<file path="config.mk">
export PLATFORM = asap7
export DESIGN_NAME = alu_issue_stage_flat
export DESIGN_NICKNAME = d
export VERILOG_FILES = /design/src/rtl/alu_issue_stage_if.sv /design/src/rtl/alu_issue_stage.sv /design/src/flat_wrapper.sv
export SDC_FILE = /design/constraint.sdc
export NUM_CORES = 1
export LEC_CHECK = 0
export ABC_CLOCK_PERIOD_IN_PS = 1112
export BUFFER_PORTS_ARGS = -buffer_cell BUFx2_ASAP7_75t_R
export CAP_MARGIN = 10
export CORE_MARGIN = 1.5
export CORE_UTILIZATION = 50
export CORNER = BC
export CTS_CLUSTER_DIAMETER = 10
export DETAILED_ROUTE_END_ITERATION = 16
export PLACE_DENSITY = 0.84
export SLEW_MARGIN = 10
export SYNTH_ARGS = -nofsm -noshare
export SYNTH_HDL_FRONTEND = slang
export SYNTH_SLANG_ARGS = --single-unit
export TNS_END_PERCENT = 10
</file>
<file path="constraint.sdc">
# times in ps, capacitances in fF
create_clock -name clk -period 1112 [get_ports clk]
set_input_delay 111.2 -clock clk [delete_from_list [all_inputs] [get_ports clk]]
set_output_delay 111.2 -clock clk [all_outputs]
set_load 10 [all_outputs]
</file>
<file path="src/rtl/alu_issue_stage_if.sv">
// Bundle of decode-side, ALU-side and downstream signals of the ALU issue stage.
// Handshake: a transfer happens on a rising edge where valid and ready are
// both high; valid never depends on ready, and the producer holds its
// payload stable while valid is high and ready is low.
interface alu_issue_stage_if #(
   parameter int DW  = 32,
   parameter int RW  = 5,
   parameter int OPW = 5
);
   // decode -> stage
   logic           in_valid;
   logic           in_ready;
   logic [OPW-1:0] in_opc;
   logic [RW-1:0]  in_rs1;
   logic [RW-1:0]  in_rs2;
   logic [RW-1:0]  in_rd;
   logic [DW-1:0]  in_rs1_val;
   logic [DW-1:0]  in_rs2_val;
   logic [DW-1:0]  in_imm;
   // stage <-> combinational ALU
   logic [DW-1:0]  alu_inp1;
   logic [DW-1:0]  alu_inp2;
   logic [OPW-1:0] alu_opc;
   logic [DW-1:0]  alu_out;
   // stage -> MEM/WB
   logic           out_valid;
   logic           out_ready;
   logic [OPW-1:0] out_opc;
   logic [RW-1:0]  out_rd;
   logic           out_wr_en;
   logic [DW-1:0]  out_result;
   logic [DW-1:0]  out_store_data;

   // the issue stage itself
   modport slave (
      input  in_valid, in_opc, in_rs1, in_rs2, in_rd, in_rs1_val, in_rs2_val, in_imm,
      input  alu_out, out_ready,
      output in_ready, alu_inp1, alu_inp2, alu_opc,
      output out_valid, out_opc, out_rd, out_wr_en, out_result, out_store_data
   );

   // surrounding pipeline (decode, ALU, MEM/WB)
   modport master (
      output in_valid, in_opc, in_rs1, in_rs2, in_rd, in_rs1_val, in_rs2_val, in_imm,
      output alu_out, out_ready,
      input  in_ready, alu_inp1, alu_inp2, alu_opc,
      input  out_valid, out_opc, out_rd, out_wr_en, out_result, out_store_data
   );
endinterface

</file>
<file path="src/rtl/alu_issue_stage.sv">
// EX-side pipeline stage around an external combinational ALU.
// S1 (issue register) drives the ALU, S2 (result register) feeds MEM/WB.
// RAW hazards are resolved by forwarding from S1 (ALU output) and S2;
// a load result is not available here, so a dependent instruction waits.
module alu_issue_stage #(
   parameter int DW  = 32,
   parameter int RW  = 5,
   parameter int OPW = 5
) (
   input  logic              clk,
   input  logic              rst,
   alu_issue_stage_if.slave  io
);

   localparam logic [OPW-1:0] OPC_JUMP    = OPW'(8);
   localparam logic [OPW-1:0] OPC_LW      = OPW'(10);
   localparam logic [OPW-1:0] OPC_ILL_MIN = OPW'(14);

   // opcodes taking the immediate as operand 2
   function automatic logic uses_imm(input logic [OPW-1:0] opc);
      logic [31:0] o;
      o = 32'(opc);
      case (o)
         32'd2, 32'd3, 32'd10, 32'd11, 32'd12, 32'd13: uses_imm = 1'b1;
         default:                                     uses_imm = 1'b0;
      endcase
   endfunction

   // opcodes reading rs2 (for load-use detection)
   function automatic logic uses_rs2(input logic [OPW-1:0] opc);
      logic [31:0] o;
      o = 32'(opc);
      case (o)
         32'd0, 32'd1, 32'd4, 32'd5, 32'd6, 32'd7, 32'd9, 32'd11: uses_rs2 = 1'b1;
         default:                                                uses_rs2 = 1'b0;
      endcase
   endfunction

   // opcodes that write a destination register
   function automatic logic writes_rd(input logic [OPW-1:0] opc);
      logic [31:0] o;
      o = 32'(opc);
      case (o)
         32'd0, 32'd1, 32'd2, 32'd3, 32'd4, 32'd5, 32'd6, 32'd7,
         32'd9, 32'd10, 32'd12, 32'd13: writes_rd = 1'b1;
         default:                       writes_rd = 1'b0;
      endcase
   endfunction

   // S1 issue register
   logic           s1_valid_q, s1_valid_d;
   logic [OPW-1:0] s1_opc_q,   s1_opc_d;
   logic [RW-1:0]  s1_rd_q,    s1_rd_d;
   logic           s1_wr_en_q, s1_wr_en_d;
   logic [DW-1:0]  s1_inp1_q,  s1_inp1_d;
   logic [DW-1:0]  s1_inp2_q,  s1_inp2_d;
   logic [DW-1:0]  s1_jmp_q,   s1_jmp_d;
   logic [DW-1:0]  s1_store_q, s1_store_d;
   // S2 result register
   logic           s2_valid_q,  s2_valid_d;
   logic [OPW-1:0] s2_opc_q,    s2_opc_d;
   logic [RW-1:0]  s2_rd_q,     s2_rd_d;
   logic           s2_wr_en_q,  s2_wr_en_d;
   logic [DW-1:0]  s2_result_q, s2_result_d;
   logic [DW-1:0]  s2_store_q,  s2_store_d;

   logic          s1_adv, s2_adv, accept, interlock, in_ready;
   logic          s1_fwd_ok, s2_fwd_ok, s1_lw, s2_lw, legal_ops;
   logic [DW-1:0] rs1_op, rs2_op;

   // handshake, hazard detection, operand select and next-state of S1/S2
   always_comb begin
      s2_adv = s2_valid_q & io.out_ready;
      s1_adv = s1_valid_q & (~s2_valid_q | io.out_ready);

      // a lw in flight blocks any consumer of its rd until it has left S2
      s1_lw = s1_valid_q & (s1_opc_q == OPC_LW) & (s1_rd_q != '0);
      s2_lw = s2_valid_q & (s2_opc_q == OPC_LW) & (s2_rd_q != '0);
      interlock = (s1_lw & (s1_rd_q == io.in_rs1)) | (s2_lw & (s2_rd_q == io.in_rs1)) |
                  (uses_rs2(io.in_opc) &
                   ((s1_lw & (s1_rd_q == io.in_rs2)) | (s2_lw & (s2_rd_q == io.in_rs2))));

      in_ready = ~rst & (~s1_valid_q | s1_adv) & ~interlock;
      accept   = io.in_valid & in_ready;

      // younger producer (S1, via ALU output) wins over S2
      s1_fwd_ok = s1_valid_q & s1_wr_en_q & (s1_opc_q != OPC_LW);
      s2_fwd_ok = s2_valid_q & s2_wr_en_q & (s2_opc_q != OPC_LW);

      rs1_op = io.in_rs1_val;
      if (io.in_rs1 != '0 && s1_fwd_ok && s1_rd_q == io.in_rs1)      rs1_op = io.alu_out;
      else if (io.in_rs1 != '0 && s2_fwd_ok && s2_rd_q == io.in_rs1) rs1_op = s2_result_q;

      rs2_op = io.in_rs2_val;
      if (io.in_rs2 != '0 && s1_fwd_ok && s1_rd_q == io.in_rs2)      rs2_op = io.alu_out;
      else if (io.in_rs2 != '0 && s2_fwd_ok && s2_rd_q == io.in_rs2) rs2_op = s2_result_q;

      legal_ops = (io.in_opc != OPC_JUMP) & (io.in_opc < OPC_ILL_MIN);

      s1_valid_d  = s1_valid_q;
      s1_opc_d    = s1_opc_q;
      s1_rd_d     = s1_rd_q;
      s1_wr_en_d  = s1_wr_en_q;
      s1_inp1_d   = s1_inp1_q;
      s1_inp2_d   = s1_inp2_q;
      s1_jmp_d    = s1_jmp_q;
      s1_store_d  = s1_store_q;
      s2_valid_d  = s2_valid_q;
      s2_opc_d    = s2_opc_q;
      s2_rd_d     = s2_rd_q;
      s2_wr_en_d  = s2_wr_en_q;
      s2_result_d = s2_result_q;
      s2_store_d  = s2_store_q;

      if (accept) begin
         s1_valid_d = 1'b1;
         s1_opc_d   = io.in_opc;
         s1_rd_d    = io.in_rd;
         s1_wr_en_d = writes_rd(io.in_opc) & (io.in_rd != '0);
         s1_inp1_d  = legal_ops ? rs1_op : '0;
         s1_inp2_d  = legal_ops ? (uses_imm(io.in_opc) ? io.in_imm : rs2_op) : '0;
         s1_jmp_d   = (io.in_opc == OPC_JUMP) ? io.in_imm : '0;
         s1_store_d = rs2_op;
      end else if (s1_adv) begin
         s1_valid_d = 1'b0;
      end

      if (s1_adv) begin
         s2_valid_d  = 1'b1;
         s2_opc_d    = s1_opc_q;
         s2_rd_d     = s1_rd_q;
         s2_wr_en_d  = s1_wr_en_q;
         s2_store_d  = s1_store_q;
         if (s1_opc_q == OPC_JUMP)        s2_result_d = s1_jmp_q;
         else if (s1_opc_q >= OPC_ILL_MIN) s2_result_d = '0;
         else                              s2_result_d = io.alu_out;
      end else if (s2_adv) begin
         s2_valid_d = 1'b0;
      end
   end

   // pipeline registers; reset discards everything in flight
   always_ff @(posedge clk or posedge rst) begin
      if (rst) begin
         s1_valid_q  <= 1'b0;
         s1_opc_q    <= '0;
         s1_rd_q     <= '0;
         s1_wr_en_q  <= 1'b0;
         s1_inp1_q   <= '0;
         s1_inp2_q   <= '0;
         s1_jmp_q    <= '0;
         s1_store_q  <= '0;
         s2_valid_q  <= 1'b0;
         s2_opc_q    <= '0;
         s2_rd_q     <= '0;
         s2_wr_en_q  <= 1'b0;
         s2_result_q <= '0;
         s2_store_q  <= '0;
      end else begin
         s1_valid_q  <= s1_valid_d;
         s1_opc_q    <= s1_opc_d;
         s1_rd_q     <= s1_rd_d;
         s1_wr_en_q  <= s1_wr_en_d;
         s1_inp1_q   <= s1_inp1_d;
         s1_inp2_q   <= s1_inp2_d;
         s1_jmp_q    <= s1_jmp_d;
         s1_store_q  <= s1_store_d;
         s2_valid_q  <= s2_valid_d;
         s2_opc_q    <= s2_opc_d;
         s2_rd_q     <= s2_rd_d;
         s2_wr_en_q  <= s2_wr_en_d;
         s2_result_q <= s2_result_d;
         s2_store_q  <= s2_store_d;
      end
   end

   assign io.in_ready       = in_ready;
   assign io.alu_inp1       = s1_inp1_q;
   assign io.alu_inp2       = s1_inp2_q;
   assign io.alu_opc        = s1_opc_q;
   assign io.out_valid      = s2_valid_q;
   assign io.out_opc        = s2_opc_q;
   assign io.out_rd         = s2_rd_q;
   assign io.out_wr_en      = s2_wr_en_q;
   assign io.out_result     = s2_result_q;
   assign io.out_store_data = s2_store_q;

endmodule
</file>
<file path="src/flat_wrapper.sv">
// flat-port wrapper written by rule: the top's interface ports become plain ports
module alu_issue_stage_flat 
#(
   parameter int DW  = 32,
   parameter int RW  = 5,
   parameter int OPW = 5
)
  (clk, rst, io_in_valid, io_in_opc, io_in_rs1, io_in_rs2, io_in_rd, io_in_rs1_val, io_in_rs2_val, io_in_imm, io_alu_out, io_out_ready, io_in_ready, io_alu_inp1, io_alu_inp2, io_alu_opc, io_out_valid, io_out_opc, io_out_rd, io_out_wr_en, io_out_result, io_out_store_data);
  alu_issue_stage_if #(.DW(DW), .RW(RW), .OPW(OPW)) io_i ();
  input  logic clk;
  input  logic rst;
  input wire logic [$bits(io_i.in_valid)-1:0] io_in_valid;
  input wire logic [$bits(io_i.in_opc)-1:0] io_in_opc;
  input wire logic [$bits(io_i.in_rs1)-1:0] io_in_rs1;
  input wire logic [$bits(io_i.in_rs2)-1:0] io_in_rs2;
  input wire logic [$bits(io_i.in_rd)-1:0] io_in_rd;
  input wire logic [$bits(io_i.in_rs1_val)-1:0] io_in_rs1_val;
  input wire logic [$bits(io_i.in_rs2_val)-1:0] io_in_rs2_val;
  input wire logic [$bits(io_i.in_imm)-1:0] io_in_imm;
  input wire logic [$bits(io_i.alu_out)-1:0] io_alu_out;
  input wire logic [$bits(io_i.out_ready)-1:0] io_out_ready;
  output wire logic [$bits(io_i.in_ready)-1:0] io_in_ready;
  output wire logic [$bits(io_i.alu_inp1)-1:0] io_alu_inp1;
  output wire logic [$bits(io_i.alu_inp2)-1:0] io_alu_inp2;
  output wire logic [$bits(io_i.alu_opc)-1:0] io_alu_opc;
  output wire logic [$bits(io_i.out_valid)-1:0] io_out_valid;
  output wire logic [$bits(io_i.out_opc)-1:0] io_out_opc;
  output wire logic [$bits(io_i.out_rd)-1:0] io_out_rd;
  output wire logic [$bits(io_i.out_wr_en)-1:0] io_out_wr_en;
  output wire logic [$bits(io_i.out_result)-1:0] io_out_result;
  output wire logic [$bits(io_i.out_store_data)-1:0] io_out_store_data;
  assign io_i.in_valid = io_in_valid;
  assign io_i.in_opc = io_in_opc;
  assign io_i.in_rs1 = io_in_rs1;
  assign io_i.in_rs2 = io_in_rs2;
  assign io_i.in_rd = io_in_rd;
  assign io_i.in_rs1_val = io_in_rs1_val;
  assign io_i.in_rs2_val = io_in_rs2_val;
  assign io_i.in_imm = io_in_imm;
  assign io_i.alu_out = io_alu_out;
  assign io_i.out_ready = io_out_ready;
  assign io_in_ready = io_i.in_ready;
  assign io_alu_inp1 = io_i.alu_inp1;
  assign io_alu_inp2 = io_i.alu_inp2;
  assign io_alu_opc = io_i.alu_opc;
  assign io_out_valid = io_i.out_valid;
  assign io_out_opc = io_i.out_opc;
  assign io_out_rd = io_i.out_rd;
  assign io_out_wr_en = io_i.out_wr_en;
  assign io_out_result = io_i.out_result;
  assign io_out_store_data = io_i.out_store_data;
  alu_issue_stage #(.DW(DW), .RW(RW), .OPW(OPW)) u_core (.clk(clk), .rst(rst), .io(io_i));
endmodule
</file>
<file path="asap7_excerpts/config.mk">
# Some lines of asap7/config.mk
# A value set with ?= is a default, which the design's own settings replace.
export DONT_USE_CELLS          = *x1p*_ASAP7* *xp*_ASAP7*
export DONT_USE_CELLS          += SDF* ICG*
export PLACE_DENSITY ?= 0.60
export MIN_ROUTING_LAYER       ?= M2
export MIN_CLK_ROUTING_LAYER   ?= M4
export MAX_ROUTING_LAYER       ?= M7
</file>
<file path="asap7_excerpts/tech.lef">
# Some lines of asap7/lef/asap7_tech_1x_201209.lef
LAYER M1
  TYPE ROUTING ;
  DIRECTION VERTICAL ;
  PITCH 0.036 ;
  WIDTH 0.018 ;
END M1
LAYER M2
  TYPE ROUTING ;
  DIRECTION HORIZONTAL ;
  WIDTH 0.018 ;
  PITCH 0.045 0.036 ;
END M2
LAYER M3
  TYPE ROUTING ;
  DIRECTION VERTICAL ;
  PITCH 0.036 ;
  WIDTH 0.018 ;
END M3
LAYER M4
  TYPE ROUTING ;
  DIRECTION HORIZONTAL ;
  PITCH 0.048 ;
  WIDTH 0.024 ;
END M4
LAYER M5
  TYPE ROUTING ;
  DIRECTION VERTICAL ;
  PITCH 0.048 ;
  WIDTH 0.024 ;
END M5
LAYER M6
  TYPE ROUTING ;
  DIRECTION HORIZONTAL ;
  PITCH 0.064 ;
  WIDTH 0.032 ;
END M6
LAYER M7
  TYPE ROUTING ;
  DIRECTION VERTICAL ;
  PITCH 0.064 ;
  WIDTH 0.032 ;
  TYPE ROUTING ;
  DIRECTION VERTICAL ;
END M7
# Some lines of asap7/lef/asap7sc7p5t_28_R_1x_220121a.lef
SITE asap7sc7p5t
  CLASS CORE ;
  SIZE 0.054 BY 0.270 ;
END asap7sc7p5t
</file>
<file path="asap7_excerpts/setRC.tcl">
# Some lines of asap7/setRC.tcl
# kohm/um and fF/um, for estimates until the routed wires are extracted.
set_layer_rc -layer M2 -resistance 4.62311E-02 -capacitance 1.84542E-01
set_layer_rc -layer M3 -resistance 3.63251E-02 -capacitance 1.53955E-01
set_layer_rc -layer M4 -resistance 2.03083E-02 -capacitance 1.89434E-01
set_layer_rc -layer M5 -resistance 1.93005E-02 -capacitance 1.71593E-01
set_layer_rc -layer M6 -resistance 1.18619E-02 -capacitance 1.76146E-01
set_layer_rc -layer M7 -resistance 1.25311E-02 -capacitance 1.47030E-01
set_wire_rc -signal -resistance 3.23151E-02 -capacitance 1.73323E-01
set_wire_rc -clock -resistance 5.13971E-02 -capacitance 1.44549E-01
</file>
<file path="asap7_excerpts/cells.lib">
/* Excerpt of the cell library that the flow read, with its values unchanged. Cells: for some kinds
   of gate, the type with the most instances after synthesis (run 1). Some cells of the worst setup
   path after synthesis (run 1) are included. Delay tables are given for some arcs of that path, cut
   to the rows and columns near its slews and loads. Of an arc's conditions, only those that set its
   delay on the path are kept. The other tables are samples, cut to their first index points. Units
   and nominal conditions, the same in each file, are given once. Everything else is left out. */
/* asap7/lib/NLDM/asap7sc7p5t_AO_RVT_FF_nldm_211120.lib.gz */
library (asap7sc7p5t_AO_RVT_FF_nldm_211120) {
  delay_model : table_lookup;
  capacitive_load_unit (1,ff);
  leakage_power_unit : "1pW";
  time_unit : "1ps";
  voltage_unit : "1V";
  nom_temperature : 0;
  nom_voltage : 0.77;
  operating_conditions (PVT_0P77V_0C) {
    process : 1;
    temperature : 0;
    voltage : 0.77;
  }
  lu_table_template (delay_template_7x7_x1) {
    variable_1 : input_net_transition;
    variable_2 : total_output_net_capacitance;
  }
  cell (AO21x1_ASAP7_75t_R) {
    area : 0.08748;
    leakage_power () {
      value : 82.0151;
    }
    pin (Y) {
      direction : output;
      function : "(A1 * A2) + (B)";
      max_capacitance : 46.08;
    }
    pin (A1) {
      direction : input;
      capacitance : 0.620008;
      rise_capacitance : 0.620008;
      fall_capacitance : 0.611597;
    }
    pin (A2) {
      direction : input;
      capacitance : 0.634173;
      rise_capacitance : 0.634173;
      fall_capacitance : 0.634001;
    }
    pin (B) {
      direction : input;
      capacitance : 0.634463;
      rise_capacitance : 0.626818;
      fall_capacitance : 0.634463;
    }
  }
  cell (AO221x1_ASAP7_75t_R) {
    area : 0.1458;
    pin (Y) {
      direction : output;
      function : "(A1 * A2) + (B1 * B2) + (C)";
      max_capacitance : 46.08;
      timing () {
        related_pin : "B1";
        timing_sense : positive_unate;
        timing_type : combinational;
        when : "(A1 * !A2 * B2 * !C)";
        cell_fall (delay_template_7x7_x1) {
          index_1 ("5, 10, 20");
          index_2 ("0.72, 1.44, 2.88");
          values ( \
            "18.9433, 21.4987, 25.7485", \
            "20.1739, 22.728, 26.9718", \
            "22.983, 25.516, 29.7602" \
          );
        }
      }
    }
    pin (A1) {
      direction : input;
      capacitance : 0.524398;
      rise_capacitance : 0.51688;
      fall_capacitance : 0.524398;
    }
    pin (A2) {
      direction : input;
      capacitance : 0.490212;
      rise_capacitance : 0.487368;
      fall_capacitance : 0.490212;
    }
    pin (B1) {
      direction : input;
      capacitance : 0.570435;
      rise_capacitance : 0.570421;
      fall_capacitance : 0.570435;
    }
    pin (B2) {
      direction : input;
      capacitance : 0.537586;
      rise_capacitance : 0.537586;
      fall_capacitance : 0.532511;
    }
    pin (C) {
      direction : input;
      capacitance : 0.534412;
      rise_capacitance : 0.526688;
      fall_capacitance : 0.534412;
    }
  }
}
/* asap7/lib/NLDM/asap7sc7p5t_INVBUF_RVT_FF_nldm_220122.lib.gz */
library (asap7sc7p5t_INVBUF_RVT_FF_nldm_211120) {
  lu_table_template (delay_template_7x7_x1) {
    variable_1 : input_net_transition;
    variable_2 : total_output_net_capacitance;
  }
  cell (BUFx3_ASAP7_75t_R) {
    area : 0.08748;
    pin (Y) {
      direction : output;
      function : "A";
      max_capacitance : 92.16;
      timing () {
        related_pin : "A";
        timing_sense : positive_unate;
        timing_type : combinational;
        cell_fall (delay_template_7x7_x1) {
          index_1 ("5, 10, 20");
          index_2 ("2.88, 5.76, 11.52, 23.04");
          values ( \
            "13.7857, 16.5021, 21.2998, 30.376", \
            "15.4008, 18.1104, 22.91, 31.9999", \
            "18.4813, 21.196, 26.0084, 35.091" \
          );
        }
      }
    }
    pin (A) {
      direction : input;
      capacitance : 0.693513;
      rise_capacitance : 0.693366;
      fall_capacitance : 0.693513;
    }
  }
  cell (INVx1_ASAP7_75t_R) {
    area : 0.04374;
    leakage_power () {
      value : 32.6162;
    }
    pin (Y) {
      direction : output;
      function : "!A";
      max_capacitance : 46.08;
    }
    pin (A) {
      direction : input;
      capacitance : 0.683716;
      rise_capacitance : 0.683678;
      fall_capacitance : 0.683716;
    }
  }
}
/* asap7/lib/NLDM/asap7sc7p5t_OA_RVT_FF_nldm_211120.lib.gz */
library (asap7sc7p5t_OA_RVT_FF_nldm_211120) {
  power_lut_template (power_template_7x7_x1) {
    variable_1 : input_transition_time;
    variable_2 : total_output_net_capacitance;
  }
  cell (OA21x2_ASAP7_75t_R) {
    area : 0.10206;
    leakage_power () {
      value : 118.393;
    }
    pin (Y) {
      direction : output;
      function : "(A1 * B) + (A2 * B)";
      max_capacitance : 92.16;
      internal_power () {
        related_pin : "B";
        when : "(!A1 * A2)";
        rise_power (power_template_7x7_x1) {
          index_1 ("5, 10, 20");
          index_2 ("1.44, 2.88, 5.76");
          values ( \
            "0.2211, 0.231332, 0.242734", \
            "0.215092, 0.224645, 0.236653", \
            "0.210249, 0.217085, 0.221296" \
          );
        }
      }
    }
    pin (A1) {
      direction : input;
      capacitance : 0.618357;
      rise_capacitance : 0.61012;
      fall_capacitance : 0.618357;
    }
    pin (A2) {
      direction : input;
      capacitance : 0.64849;
      rise_capacitance : 0.64849;
      fall_capacitance : 0.648421;
    }
    pin (B) {
      direction : input;
      capacitance : 0.636321;
      rise_capacitance : 0.636321;
      fall_capacitance : 0.629252;
    }
  }
}
/* asap7/lib/NLDM/asap7sc7p5t_SIMPLE_RVT_FF_nldm_211120.lib.gz */
library (asap7sc7p5t_SIMPLE_RVT_FF_nldm_250407) {
  lu_table_template (delay_template_7x7) {
    variable_1 : input_net_transition;
    variable_2 : total_output_net_capacitance;
  }
  cell (AND4x1_ASAP7_75t_R) {
    area : 0.10206;
    pin (Y) {
      direction : output;
      function : "(A * B * C * D)";
      max_capacitance : 46.08;
      timing () {
        related_pin : "A";
        timing_sense : positive_unate;
        timing_type : combinational;
        cell_fall (delay_template_7x7) {
          index_1 ("20, 40");
          index_2 ("5.76, 11.52");
          values ( \
            "26.795, 40.1488", \
            "30.2857, 43.6697" \
          );
        }
      }
    }
    pin (A) {
      direction : input;
      capacitance : 0.65759;
      rise_capacitance : 0.656388;
      fall_capacitance : 0.65759;
    }
    pin (B) {
      direction : input;
      capacitance : 0.613859;
      rise_capacitance : 0.613859;
      fall_capacitance : 0.603316;
    }
    pin (C) {
      direction : input;
      capacitance : 0.612111;
      rise_capacitance : 0.612111;
      fall_capacitance : 0.600632;
    }
    pin (D) {
      direction : input;
      capacitance : 0.630056;
      rise_capacitance : 0.630056;
      fall_capacitance : 0.617848;
    }
  }
  cell (OR4x1_ASAP7_75t_R) {
    area : 0.10206;
    pin (Y) {
      direction : output;
      function : "(A) + (B) + (C) + (D)";
      max_capacitance : 46.08;
      timing () {
        related_pin : "D";
        timing_sense : positive_unate;
        timing_type : combinational;
        cell_fall (delay_template_7x7) {
          index_1 ("5, 10, 20, 40");
          index_2 ("0.72, 1.44");
          values ( \
            "25.4774, 28.3551", \
            "26.2724, 29.148", \
            "27.7786, 30.6621", \
            "30.1552, 33.0999" \
          );
        }
      }
    }
    pin (A) {
      direction : input;
      capacitance : 0.65693;
      rise_capacitance : 0.65693;
      fall_capacitance : 0.65538;
    }
    pin (B) {
      direction : input;
      capacitance : 0.613645;
      rise_capacitance : 0.602144;
      fall_capacitance : 0.613645;
    }
    pin (C) {
      direction : input;
      capacitance : 0.612334;
      rise_capacitance : 0.599666;
      fall_capacitance : 0.612334;
    }
    pin (D) {
      direction : input;
      capacitance : 0.630443;
      rise_capacitance : 0.61667;
      fall_capacitance : 0.630443;
    }
  }
  cell (OR5x1_ASAP7_75t_R) {
    area : 0.11664;
    pin (Y) {
      direction : output;
      function : "(A) + (B) + (C) + (D) + (E)";
      max_capacitance : 46.08;
      timing () {
        related_pin : "A";
        timing_sense : positive_unate;
        timing_type : combinational;
        cell_fall (delay_template_7x7) {
          index_1 ("5, 10");
          index_2 ("0.72, 1.44");
          values ( \
            "24.8194, 27.9999", \
            "25.8202, 29.002" \
          );
        }
      }
    }
    pin (A) {
      direction : input;
      capacitance : 0.56734;
      rise_capacitance : 0.56734;
      fall_capacitance : 0.565436;
    }
    pin (B) {
      direction : input;
      capacitance : 0.522478;
      rise_capacitance : 0.511084;
      fall_capacitance : 0.522478;
    }
    pin (C) {
      direction : input;
      capacitance : 0.520474;
      rise_capacitance : 0.508527;
      fall_capacitance : 0.520474;
    }
    pin (D) {
      direction : input;
      capacitance : 0.52088;
      rise_capacitance : 0.508005;
      fall_capacitance : 0.52088;
    }
    pin (E) {
      direction : input;
      capacitance : 0.561649;
      rise_capacitance : 0.547954;
      fall_capacitance : 0.561649;
    }
  }
  cell (XNOR2x2_ASAP7_75t_R) {
    area : 0.16038;
    pin (Y) {
      direction : output;
      function : "(A * B) + (!A * !B)";
      max_capacitance : 92.16;
      timing () {
        related_pin : "B";
        timing_sense : negative_unate;
        timing_type : combinational;
        when : "!A";
        cell_fall (delay_template_7x7) {
          index_1 ("5, 10");
          index_2 ("1.44, 2.88");
          values ( \
            "24.56, 27.1547", \
            "25.7601, 28.3497" \
          );
        }
      }
    }
    pin (A) {
      direction : input;
      capacitance : 1.08224;
      rise_capacitance : 1.07583;
      fall_capacitance : 1.08224;
    }
    pin (B) {
      direction : input;
      capacitance : 1.01434;
      rise_capacitance : 1.01434;
      fall_capacitance : 0.918217;
    }
  }
}
/* asap7/lib/NLDM/asap7sc7p5t_SEQ_RVT_FF_nldm_220123.lib */
library (asap7sc7p5t_SEQ_RVT_FF_nldm_220123) {
  power_lut_template (passive_power_template_7x1) {
    variable_1 : input_transition_time;
  }
  cell (DFFASRHQNx1_ASAP7_75t_R) {
    area : 0.37908;
    leakage_power () {
      value : 190.671;
    }
    pin (QN) {
      direction : output;
      function : "IQN";
      max_capacitance : 46.08;
    }
    pin (CLK) {
      direction : input;
      capacitance : 0.503152;
      rise_capacitance : 0.503152;
      fall_capacitance : 0.502958;
      internal_power () {
        when : "(!D * !RESETN * !SETN * !QN)";
        rise_power (passive_power_template_7x1) {
          index_1 ("5, 10, 20");
          values ( \
            "0.3345, 0.32966, 0.324972" \
          );
        }
      }
    }
    pin (D) {
      direction : input;
      capacitance : 0.623429;
      rise_capacitance : 0.623429;
      fall_capacitance : 0.620511;
    }
    pin (RESETN) {
      direction : input;
      capacitance : 0.802909;
      rise_capacitance : 0.802909;
      fall_capacitance : 0.800303;
    }
    pin (SETN) {
      direction : input;
      capacitance : 1.16446;
      rise_capacitance : 1.16211;
      fall_capacitance : 1.16446;
    }
    ff (IQN,IQNN) {
      clear : "!SETN";
      clocked_on : "CLK";
      next_state : "!D";
      preset : "!RESETN";
    }
  }
}
</file>
* Word level (Yosys, flattened, before mapping)
Memories as Yosys holds them, arrays and structs flattened.
Cells that the tools add are included.
** Storage, ports and cells
- Memories kept :: 2
- Bits in read-only memories :: 32
- Flip-flop bits (word level) :: 216
** Cells by class
- Multiplexer cells :: 19
- Reductions and logical operators :: 16
- Equal/unequal tests :: 17
- Bitwise operators :: 29
- $lt $le $gt $ge :: 2
** Memory list
- (no name shown) :: words 16, bits a word 1, read ports 1, clocked after Yosys merged registers in 0, write ports 0, RTL line alu_issue_stage.sv:33 : case (o)
- (no name shown) :: words 16, bits a word 1, read ports 1, clocked after Yosys merged registers in 0, write ports 0, RTL line alu_issue_stage.sv:43 : case (o)
** Operator list (number)
- 2-to-1 mux 32 bit :: 10
- == test 5 x 4 -> 1 bit (second input constant) :: 8
- nonzero test 5 bit :: 5
- AND 1 bit :: 20
- == test 5 bit :: 4
- inequality test 5 x 4 -> 1 bit (second input constant) :: 3
- == test 5 x 2 -> 1 bit (second input constant) :: 2
- 2-to-1 mux 1 bit :: 9
- logical AND 1 bit :: 8
- OR reduction 6 bit :: 1
- greater-or-equal comparator 5 x 4 -> 1 bit (second input constant) :: 1
- less-than comparator 5 x 4 -> 1 bit (second input constant) :: 1
- OR 1 bit :: 5
- inverter 1 bit :: 4
- nonzero test 2 bit :: 2

* Logic depth before layout (Yosys ltp)
Gate-level depths: netlist (run 1).
- Depth after elaboration :: 13
- Depth in mapped cells :: 9
- Mapped depth without buffers :: 6

* Worst setup path before layout (run 1)
Ideal clock, no wire load.
- Kind :: input to output
- Start :: input io_in_rs2[0]
- End :: output io_in_ready
- Path buffers :: 3
- Arrival time :: 304.6 ps
- Data required time :: 1000.8 ps
- Stages on the path :: 8
- Setup slack :: 696.2 ps
- Path through :: XNOR2x2 > OR5x1 > OR4x1 > AO221x1 > BUFx3 > BUFx3 > BUFx3 > AND4x1
** Between the ends
- Longest elaborated chain between the ends :: 7
- Elaborated cells on any way between the ends :: 9
- Those cells by class :: 2 x eq/ne; 7 x bitwise
** Ends and longest elaborated chain
- start, declared :: RTL line flat_wrapper.sv:15 : input wire logic [$bits(io_i.in_rs2)-1:0] io_in_rs2;
- == test 5 bit :: RTL line alu_issue_stage.sv:81 : ((s1_lw & (s1_rd_q == io.in_rs2)) | (s2_lw & (s2_rd_q == io.in_rs2))));
- AND 1 bit :: RTL line alu_issue_stage.sv:81
- OR 1 bit (*) :: RTL line alu_issue_stage.sv:81
- AND 1 bit (*) :: RTL line alu_issue_stage.sv:80 : (uses_rs2(io.in_opc) &
- OR 1 bit (*) :: RTL line alu_issue_stage.sv:79 : interlock = (s1_lw & (s1_rd_q == io.in_rs1)) | (s2_lw & (s2_rd_q == io.in_rs1)) |
- inverter 1 bit (*) :: RTL line alu_issue_stage.sv:83 : in_ready = ~rst & (~s1_valid_q | s1_adv) & ~interlock;
- AND 1 bit (*) :: RTL line alu_issue_stage.sv:83
- end, declared :: RTL line flat_wrapper.sv:22 : output wire logic [$bits(io_i.in_ready)-1:0] io_in_ready;
Mark *: on every way between the ends. The rest lies on a longest branch, timed or not.

* Worst setup path in the final report (run 1)
- Start :: register u_core.s2_opc_q[4] (netlist: u_core.io.out_opc[4])
- End :: register u_core.s1_inp2_q[0] (netlist: u_core.io.alu_inp2[0])
** Between the ends
- Longest elaborated chain between the ends :: 10
- Elaborated cells on any way between the ends :: 20
- Those cells by class :: 2 x eq/ne; 4 x mux; 12 x bitwise; 2 x reduce/logical
** Ends and longest elaborated chain
- start, declared :: RTL line alu_issue_stage.sv:61 : logic [OPW-1:0] s2_opc_q, s2_opc_d;
- start signal, assigned :: RTL line alu_issue_stage.sv:169 : s2_opc_q <= s2_opc_d;
- == test 5 x 4 -> 1 bit :: RTL line alu_issue_stage.sv:78 : s2_lw = s2_valid_q & (s2_opc_q == OPC_LW) & (s2_rd_q != '0);
- AND 1 bit (2 in series) :: RTL line alu_issue_stage.sv:78
- AND 1 bit :: RTL line alu_issue_stage.sv:81
- OR 1 bit :: RTL line alu_issue_stage.sv:81
- AND 1 bit :: RTL line alu_issue_stage.sv:80
- OR 1 bit :: RTL line alu_issue_stage.sv:79
- inverter 1 bit :: RTL line alu_issue_stage.sv:83
- AND 1 bit :: RTL line alu_issue_stage.sv:83
- AND 1 bit :: RTL line alu_issue_stage.sv:84 : accept = io.in_valid & in_ready;
- end signal, assigned :: RTL line alu_issue_stage.sv:165 : s1_inp2_q <= s1_inp2_d;
- end, declared :: RTL line alu_issue_stage.sv:56 : logic [DW-1:0] s1_inp2_q, s1_inp2_d;
Several ways; a longest one is shown, not always the timed one.
A chain may end at the register's enable or synchronous reset.

* The excerpt's cells in the synthesized netlist (run 1)
** Cells by type
- INVx1 :: number 219, area 9.579 µm²
- DFFASRHQNx1 :: number 216, area 81.881 µm²
- OA21x2 :: number 182, area 18.575 µm²
- AO21x1 :: number 110, area 9.623 µm²
- AND4x1 :: number 69, area 7.042 µm²
- AO221x1 :: number 65, area 9.477 µm²
- BUFx3 :: number 18, area 1.575 µm²
- OR5x1 :: number 8, area 0.933 µm²
- OR4x1 :: number 2, area 0.204 µm²
- XNOR2x2 :: number 1, area 0.160 µm²
- types not in the excerpt (23) :: number 397, area 41.188 µm²
- total :: number 1287, area 180.238 µm²

* Worst setup path after synthesis (run 1), arc by arc
Ideal clock, no wire load.
** Launch
- Kind :: input to output
- Arrival at the input port :: 111.2 ps
** Arcs
- XNOR2x2 :: timing arc B to Y, edge in and out rise to fall, slew at the input 0.0 ps, fanout 1, load capacitance 0.57 fF, cell delay 21.8 ps
- OR5x1 :: timing arc A to Y, edge in and out fall to fall, slew at the input 6.9 ps, fanout 2, load capacitance 1.15 fF, cell delay 27.1 ps
- OR4x1 :: timing arc D to Y, edge in and out fall to fall, slew at the input 13.7 ps, fanout 1, load capacitance 0.57 fF, cell delay 26.2 ps
- AO221x1 :: timing arc B1 to Y, edge in and out fall to fall, slew at the input 9.1 ps, fanout 1, load capacitance 0.69 fF, cell delay 19.9 ps
- BUFx3 :: timing arc A to Y, edge in and out fall to fall, slew at the input 8.7 ps, fanout 7, load capacitance 5.67 fF, cell delay 17.6 ps
- BUFx3 :: timing arc A to Y, edge in and out fall to fall, slew at the input 12.6 ps, fanout 10, load capacitance 6.39 fF, cell delay 19.4 ps
- BUFx3 :: timing arc A to Y, edge in and out fall to fall, slew at the input 13.8 ps, fanout 10, load capacitance 11.82 fF, cell delay 24.3 ps
- AND4x1 :: timing arc A to Y, edge in and out fall to fall, slew at the input 22.5 ps, fanout 1, load capacitance 10.00 fF, cell delay 37.1 ps
** End of the path
- Arrival time :: 304.6 ps
- Data required time :: 1000.8 ps
- Setup slack :: 696.2 ps

==> reports/metrics.sh, run 1 <==
RUN_STATUS='finished clean'
FINAL.PERIOD_UTILIZATION_PCT=44.4
CPPEAKSTAGEDELAY_PS=69
CPLARGESTDELAYFAMILY='simple AND/OR/NAND/NOR gates'
CP-END-KIND='flip-flop'
POWER.IR.VDD_WORST_mV=1.08
ROUTED_VIA_DENSITY=8.08
CLOCKBUFFERDEPTH=3
IO_BUFFERS=297
DRT_FIRST_PASS_ITERS=4
RELATIVE_SLEW_SLACK_PCT=9.12
GLOBALROUTETOTALUTIL_PCT=12.6
SYNTH_TOP_AREA_SHARE_PCT=45.4
GP_CONGESTION=0.575
TRITONCTS_CLOCK_TREE='built'
VIAS_IN_THE_FIRST_GLOBAL_ROUTE=13432
CTS-HOLD-FIX-BUFFERS=0
CHIPHEIGHT_UM=22.0
LAYOUT_COMMONEST_CELL='BUFx2'
NETSW_uW=420
DESIGN.PORTCOUNT=298
POSTROUTEWIRELENGTH_MM=5.26
SYNTH.LIB_CELLS_USED.DISTINCT=33
DRC=0
YOSYSWARNINGS=1
NUMCLOCKSINKS=216
DETAILEDPLACEMENTHPWL_MM=3.62
DESIGN.CORE.AREA_UM2=353
SLEW_AT_THE_PIN_CLOSEST_TO_ITS_MAX_SLEW_LIMIT_PS=291
POST-SYNTH-TOP-AREA-CELL='DFFASRHQNx1'
POWERDENSITY_nW_PER_UM2=4750
SEQPWRFRAC_PCT=31.8
VIAS=15240
CRIT_ARRIVAL_PS=550
FINAL_LAYOUT_SIZE_SUFFIX_GT1_SHARE_PCT=33.0
FLOORPLAN.ROWS=69
PERIOD_MINUS_SLACK_PS=494
DESIGN.DIE.AREA_UM2=483
INTERNAL_POWER_uW=607
SYN-CELL-AREA_UM2=180
CP_REQUIRED_PS=1168
HOLD_PATH.CLASS='flip-flop to flip-flop'
H-TREE-DEPTH=1
COUNT_OF_BUFFERING_CELLS_ON_THE_CRITICAL_PATH_WITH_INVERTERS_INCLUDED=2
POSTCTSSETUPBUFFERS=0
SYNTH.TOP_CELLS.BY_AREA='DFFASRHQNx1 (45%), OA21x2 (10%), AO22x1 (7.0%)'
LEAKAGEPOWER_nW=97.3
RSZ_0062_RAISED_AFTER_GLOBAL_ROUTING='no'
CRITPATHMAXFANOUT=83
ANT_NETS=0
SYNTH-MAIN-FF-CELL='DFFASRHQNx1'
PART_OF_THE_TOTAL_POWER_DISSIPATED_IN_COMBINATIONAL_LOGIC_PCT=41.8
DRV_CAP=0
MAX_FCLK_MHz=2030
DESIGN_POWER_TOTAL_mW=1.03
FINAL_GLOBAL_ROUTE_OVERFLOW_TOTAL=0
TNS_PS=0
YOSYS_REGISTER_BITS=216
FINALMAXSLEWVIOLATIONS=0
CTS_RESIZED=0
LAYOUT.NETS=1882
POSTSYNTHCELLCOUNT=1287
SYNTH-SEQ-AREA-SHARE_PCT=45.4
FILLERS=1793
HOLD_VIOL_FINAL=0
FLOORPLAN.DIE.WIDTH_UM=22.0
REGISTER_AREA_UM2=81.9
ANTENNADIODECOUNT=0
DR.FIRST_ITER.DRC_COUNT=601
WORST_CLOCK_SKEW_PS=4.57
AREA_GROWTH_FROM_SYNTHESIS_TO_FINAL_LAYOUT_PCT=19.8
CRITICAL_PATH.SLOWEST_CELL='OR5x2'
CTS.REPORTEDPATHS.CLKPINSLEW_PS=13
WORST-SETUP-PATH-TYPE='flip-flop to flip-flop'
MOST-COMMON-LAYOUT-CELLS='BUFx2 (303), INVx1 (218), DFFASRHQNx1 (216), TIEHIx1 (216), OA21x2 (182)'
CLK_LATENCY_PS=72
ASYNC_S_R_FF_SHARE_SYNTH_PCT=100
DETAIL_ROUTE.WL_PER_CELL_UM=2.79
MULTI_INPUT_COMB_AREA_UM2=80.2
CLOCKROOTBUFFER='BUFx4'
LARGEST_NET_DEGREE_AT_THE_START_OF_GLOBAL_ROUTING=84
FINALSETUPVIOLATIONS=0
FLOORPLAN.INITIALDENSITY_PCT=51.0
CTS_INSERTED_BUFFERS=25
CLOCK_POWER_SHARE_PCT=26.4
WORSTSETUPSTARTPOINTTYPE='flip-flop'
GRT_PASS1_WL_MM=7.77
PATH_CELLS='INVx2 > OR5x2 > OR5x1 > AND4x2 > NAND2x2 > BUFx3 > AO22x1'
SWITCHING_SHARE_PCT=40.9
POST_SYNTH.CELL_AREA_AVG_UM2=0.140
FINAL_UTIL_PCT=61.2
[cell usage after synthesis, types with 2 or more instances]
master	number
OR2x2	2
AND4x1	69
AND5x1	9
AND2x2	2
AO221x1	65
BUFx2	90
INVx1	219
AND3x1	35
OR4x1	2
OR3x1	13
NAND2x1	67
XOR2x2	18
DFFASRHQNx1	216
BUFx4f	2
NOR2x1	7
BUFx3	18
AO22x1	96
AOI21x1	35
OA211x2	2
XNOR2x1	4
NAND3x1	5
OR5x1	8
AO21x1	110
OA21x2	182
INVx2	3
[power groups by stage]
stage          combinational, mW  sequential [mW]  clock [mW]
2_1_floorplan              0.337            0.331           0
3_3_place_gp               0.423            0.331           0
3_5_place_dp               0.427            0.331           0
4_1_cts                    0.428            0.326       0.271
5_1_grt                    0.441            0.328       0.281
6_report                   0.429            0.326       0.271
[sequential cells by signal (all words and copies together) (netlist names), 32 cells and up]
register                  cells
u_core.io.alu_inp2           32
u_core.s1_jmp_q              32
u_core.io.alu_inp1           32
u_core.io.out_result         32
u_core.s1_store_q            32
u_core.io.out_store_data     32
[cell families (layout without fill, tap and decap cells)]
family,count (synthesis),after routing,synth area share [%]
AND/OR/NAND/NOR,222,222,11.9
AO/OA/AOI/OAI,492,492,30.4
flip-flops,216,216,45.4
XOR/XNOR,23,23,2.08
buffers and inverters,333,579,10.1
other,1,216,0.0243
[worst min-delay path: stages (launching register included)]
cell and delay [ps]:
DFFASRHQNx1 43, NAND2x1 7, OA21x2 11
[final timing paths]
kind	end	slack, ps	start	cells past startpoint
setup / recovery	u_core.io.alu_inp2[0]$_DFFE_PP0P_	618	u_core.io.out_opc[4]$_DFFE_PP0P_	7
hold / removal	u_core.io.out_store_data[31]$_DFFE_PP0P_	44	u_core.s1_store_q[31]$_DFFE_PP0P_	2
setup reg to reg	u_core.io.alu_inp2[0]$_DFFE_PP0P_	618	u_core.io.out_opc[4]$_DFFE_PP0P_	7
hold reg to reg	u_core.io.out_store_data[31]$_DFFE_PP0P_	44	u_core.s1_store_q[31]$_DFFE_PP0P_	2
max in group asynchronous	u_core.io.out_result[13]$_DFFE_PP0P_	947	rst	3
min in group asynchronous	u_core.s1_jmp_q[30]$_DFFE_PP0P_	55	rst	2
[cell type report]
class | instances | share of cell area [%]
Sequential cell | 216 | 37.9
Multi-Input combinational cell | 737 | 37.1
Timing Repair Buffer | 312 | 10.9
Inverter | 222 | 4.53
Tie cell | 216 | 4.37
Clock buffer | 45 | 3.34
Tap cell | 138 | 1.86
[routing by layer]
layer  up-vias  wire length, um  track usage (%)
M7           -                0                0
M5           2              258             3.38
M6           0                0                0
M4         267              884             4.35
M2        8167             1570             27.8
M3        1625             2540             26.0
M1        5179                -                -
[through the flow]
stage,setup WS (ps),instance area [um^2],hold slack (ps),cells
floorplan,591,190,46.1,1502
global placement,622,208,47.3,1838
detailed placement,617,209,47.3,1841
CTS,654,216,46.4,1886
global route,607,216,47.3,1886
finish,618,216,44.0,1886
No activity file was read; power rests on OpenSTA's default activity.
==> run 2, diff against run 1 <==
--- a/config.mk
+++ b/config.mk
@@ -5,7 +5,7 @@
 export SDC_FILE = /design/constraint.sdc
 export NUM_CORES = 1
 export LEC_CHECK = 0
-export ABC_CLOCK_PERIOD_IN_PS = 1112
+export ABC_CLOCK_PERIOD_IN_PS = 413
 export BUFFER_PORTS_ARGS = -buffer_cell BUFx2_ASAP7_75t_R
 export CAP_MARGIN = 10
 export CORE_MARGIN = 1.5
@@ -13,7 +13,7 @@
 export CORNER = BC
 export CTS_CLUSTER_DIAMETER = 10
 export DETAILED_ROUTE_END_ITERATION = 16
-export PLACE_DENSITY = 0.84
+export PLACE_DENSITY = 0.87
 export SLEW_MARGIN = 10
 export SYNTH_ARGS = -nofsm -noshare
 export SYNTH_HDL_FRONTEND = slang
==> constraint.sdc (replaced) <==
# times in ps, capacitances in fF
create_clock -name clk -period 413 [get_ports clk]
set_input_delay 41.3 -clock clk [delete_from_list [all_inputs] [get_ports clk]]
set_output_delay 41.3 -clock clk [all_outputs]
set_load 10 [all_outputs]
==> run 2 against run 1 <==
Setup slack got worse by 560 ps. Non-clock buffer count increased by 112. Routed wire length increased by 3.2%. Cell count increased by 6.1%. Largest power group unchanged. Hold slack got worse by 41 ps. Critical path type unchanged. First-iteration DRC count decreased by 11%. Sequential power increased to 2.7 times the previous value. Design area increased by 4.3%.
==> reports/metrics.sh, run 2 (synthesis results as in run 1) <==
FILLERS=1685  # was 1793
GRT_PASS1_WL_MM=7.98  # was 7.77 mm
CP-END-KIND='flip-flop'  # unchanged
VIAS=15714  # was 15240
ANT_NETS=0  # unchanged
DRV_CAP=0  # unchanged
POSTCTSSETUPBUFFERS=0  # unchanged
MAX_FCLK_MHz=2820  # was 2030 MHz
TIMING.HOLD.WORST_ENDPOINT='u_core.s1_jmp_q[9]$_DFFE_PP0P_'  # was u_core.io.out_store_data[31]$_DFFE_PP0P_
PERIOD_MINUS_SLACK_PS=355  # was 494 ps
WORST-SETUP-PATH-TYPE='flip-flop to flip-flop'  # unchanged
MULTI_INPUT_COMB_AREA_UM2=80.2  # unchanged
CPLARGESTDELAYFAMILY='simple AND/OR/NAND/NOR gates'  # unchanged
ROUTED_VIA_DENSITY=7.85  # was 8.08
MOST-COMMON-LAYOUT-CELLS='BUFx2 (403), INVx1 (218), DFFASRHQNx1 (216), TIEHIx1 (216), OA21x2 (182)'  # was BUFx2 (303), INVx1 (218), DFFASRHQNx1 (216), TIEHIx1 (216), OA21x2 (182)
GLOBALROUTETOTALUTIL_PCT=12.9  # was 12.6%
CRITPATHMAXFANOUT=68  # was 83
FINAL_AREA_UM2=225  # was 216 um^2
REGISTER_AREA_UM2=81.9  # unchanged
REG2REG_FROM='u_core.s1_rd_q[1]$_DFFE_PP0P_'  # was u_core.io.out_opc[4]$_DFFE_PP0P_
RUN_STATUS='finished clean'  # unchanged
DETAIL_ROUTE.WL_PER_CELL_UM=2.71  # was 2.79 um
AREA_GROWTH_FROM_SYNTHESIS_TO_FINAL_LAYOUT_PCT=25.0  # was 19.8%
POSTROUTEWIRELENGTH_MM=5.43  # was 5.26 mm
RSZ_0062_RAISED_AFTER_GLOBAL_ROUTING='no'  # unchanged
CTS_INSERTED_BUFFERS=26  # was 25
FLOORPLAN.ROWS=69  # unchanged
CRITICAL_PATH.SLOWEST_CELL='DFFASRHQNx1'  # was OR5x2
LARGEST_NET_DEGREE_AT_THE_START_OF_GLOBAL_ROUTING=108  # was 84
DETAILEDPLACEMENTHPWL_MM=3.77  # was 3.62 mm
CLOCKBUFFERDEPTH=3  # unchanged
CPPEAKSTAGEDELAY_PS=58  # was 69 ps
IO_BUFFERS=297  # unchanged
DESIGN.PORTCOUNT=298  # unchanged
CLOCKROOTBUFFER='BUFx4'  # unchanged
TNS_PS=0  # unchanged
POWER.IR.VDD_WORST_mV=3.26  # was 1.08 mV
HOLD_DEPTH=4  # was 2
NUMCLOCKSINKS=216  # unchanged
FINALSETUPVIOLATIONS=0  # unchanged
FINALMAXSLEWVIOLATIONS=0  # unchanged
CLK_LATENCY_PS=74  # was 72 ps
DR.FIRST_ITER.DRC_COUNT=537  # was 601
VIAS_IN_THE_FIRST_GLOBAL_ROUTE=14244  # was 13432
FLOORPLAN.INITIALDENSITY_PCT=51.0  # unchanged
FINAL_UTIL_PCT=63.8  # was 61.2%
SLEW_AT_THE_PIN_CLOSEST_TO_ITS_MAX_SLEW_LIMIT_PS=213  # was 291 ps
RR_WORST_DEPTH=7  # unchanged
LAYOUT.NETS=1995  # was 1882
FLOORPLAN.DIE.WIDTH_UM=22.0  # unchanged
POWERDENSITY_nW_PER_UM2=12600  # was 4750 nW/um^2
RRSETUPSLACK_PS=58  # was 618 ps
ANTENNADIODECOUNT=0  # unchanged
PLACEDINSTANCEAREA_UM2=210  # was 209 um^2
H-TREE-DEPTH=1  # unchanged
HOLD_PATH.CLASS='input port to flip-flop'  # was flip-flop to flip-flop
MIN_DELAY_SRC='io_in_imm[9]'  # was u_core.s1_store_q[31]$_DFFE_PP0P_
PATH_CELLS='XNOR2x1 > OR5x1 > OR4x1 > AO221x2 > NAND2x2 > BUFx3 > AO22x1'  # was INVx2 > OR5x2 > OR5x1 > AND4x2 > NAND2x2 > BUFx3 > AO22x1
CP_REQUIRED_PS=470  # was 1168 ps
WORST_CLOCK_SKEW_PS=5.36  # was 4.57 ps
CTS_RESIZED=0  # unchanged
LEAKAGEPOWER_nW=104  # was 97.3 nW
GP_CONGESTION=0.591  # was 0.575
CRIT_ARRIVAL_PS=412  # was 550 ps
FINAL_GLOBAL_ROUTE_OVERFLOW_TOTAL=0  # unchanged
FINAL.PERIOD_UTILIZATION_PCT=85.9  # was 44.4%
TRITONCTS_CLOCK_TREE='built'  # unchanged
CHIPHEIGHT_UM=22.0  # unchanged
FINAL_LAYOUT_SIZE_SUFFIX_GT1_SHARE_PCT=37.1  # was 33.0%
CTS.REPORTEDPATHS.CLKPINSLEW_PS=13  # about the same
LAYOUT_COMMONEST_CELL='BUFx2'  # unchanged
DRC=0  # unchanged
DRT_FIRST_PASS_ITERS=5  # was 4
RELATIVE_SLEW_SLACK_PCT=33.4  # was 9.12%
HOLD_VIOL_FINAL=0  # unchanged
DESIGN.CORE.AREA_UM2=353  # unchanged
CTS-HOLD-FIX-BUFFERS=90  # was 0
DESIGN.DIE.AREA_UM2=483  # unchanged
WORSTSETUPSTARTPOINTTYPE='flip-flop'  # unchanged
COUNT_OF_BUFFERING_CELLS_ON_THE_CRITICAL_PATH_WITH_INVERTERS_INCLUDED=1  # was 2
RR_ENDPOINT='u_core.io.alu_inp1[17]$_DFFE_PP0P_'  # was u_core.io.alu_inp2[0]$_DFFE_PP0P_
[run 2: cell count changes in the layout (fill, tap and decap cells not counted)]
cell	delta
CKINVDCx5p33	+1
BUFx3	+9
BUFx8	-2
INVx4	+1
BUFx2	+100
INVx3	-1
BUFx16f	-1
BUFx12	+4
BUFx6f	+4
[run 2: how the worst max path moves through the flow]
stage	startpoint	end	slack (ps)	cells after the start
after CTS	u_core.s1_rd_q[1]$_DFFE_PP0P_	io_in_ready	62	6
after floorplan	u_core.io.alu_opc[4]$_DFFE_PP0P_	io_in_ready	105	8
final	u_core.s1_rd_q[1]$_DFFE_PP0P_	u_core.io.alu_inp1[17]$_DFFE_PP0P_	58	7
after global placement	u_core.io.out_opc[4]$_DFFE_PP0P_	u_core.io.alu_inp2[17]$_DFFE_PP0P_	91	7
after global routing	u_core.s1_rd_q[1]$_DFFE_PP0P_	io_in_ready	53	6
after detailed placement	u_core.s1_rd_q[1]$_DFFE_PP0P_	u_core.s1_store_q[17]$_DFFE_PP0P_	85	7
[run 2: cell type report]
cell class / count / area share, %
Sequential cell: 216 / 36.3
Multi-Input combinational cell: 737 / 35.6
Tap cell: 138 / 1.79
Clock buffer: 47 / 3.46
Timing Repair Buffer: 424 / 14.1
Tie cell: 216 / 4.19
Inverter: 222 / 4.35
Clock inverter: 1 / 0.142
[run 2: layer usage]
metal	share of wire [%]	routed length (um)	track usage (%)
M7	0.11	6	0
M2	29	1560	27.5
M5	6.2	339	4.65
M4	16	893	4.05
M3	48	2620	26.9
M6	0	0	0
[run 2: metrics by stage]
stage	worst slack (ps)	hold WS [ps]	instances	power (mW)
floorplan	105	46.1	1502	1.79
global placement	91.3	47.2	1851	2.03
detailed placement	85.4	47.4	1852	2.04
CTS	61.9	0.0954	1990	2.83
global route	53.1	0.0336	2001	2.91
finish	58.1	3.34	2001	2.84
[run 2: worst min-delay path, stage by stage]
cell and delay, ps:
BUFx2 10, BUFx2 14, AND4x1 11, AO21x1 12
[run 2: power by group]
| part | internal (mW) | leakage [nW] | switching, mW | total (mW) |
|---|---|---|---|---|
| clock | 0.489 | 6.90 | 0.294 | 0.783 |
| combinational | 0.398 | 72.6 | 0.783 | 1.18 |
| sequential | 0.805 | 24.3 | 0.0720 | 0.877 |
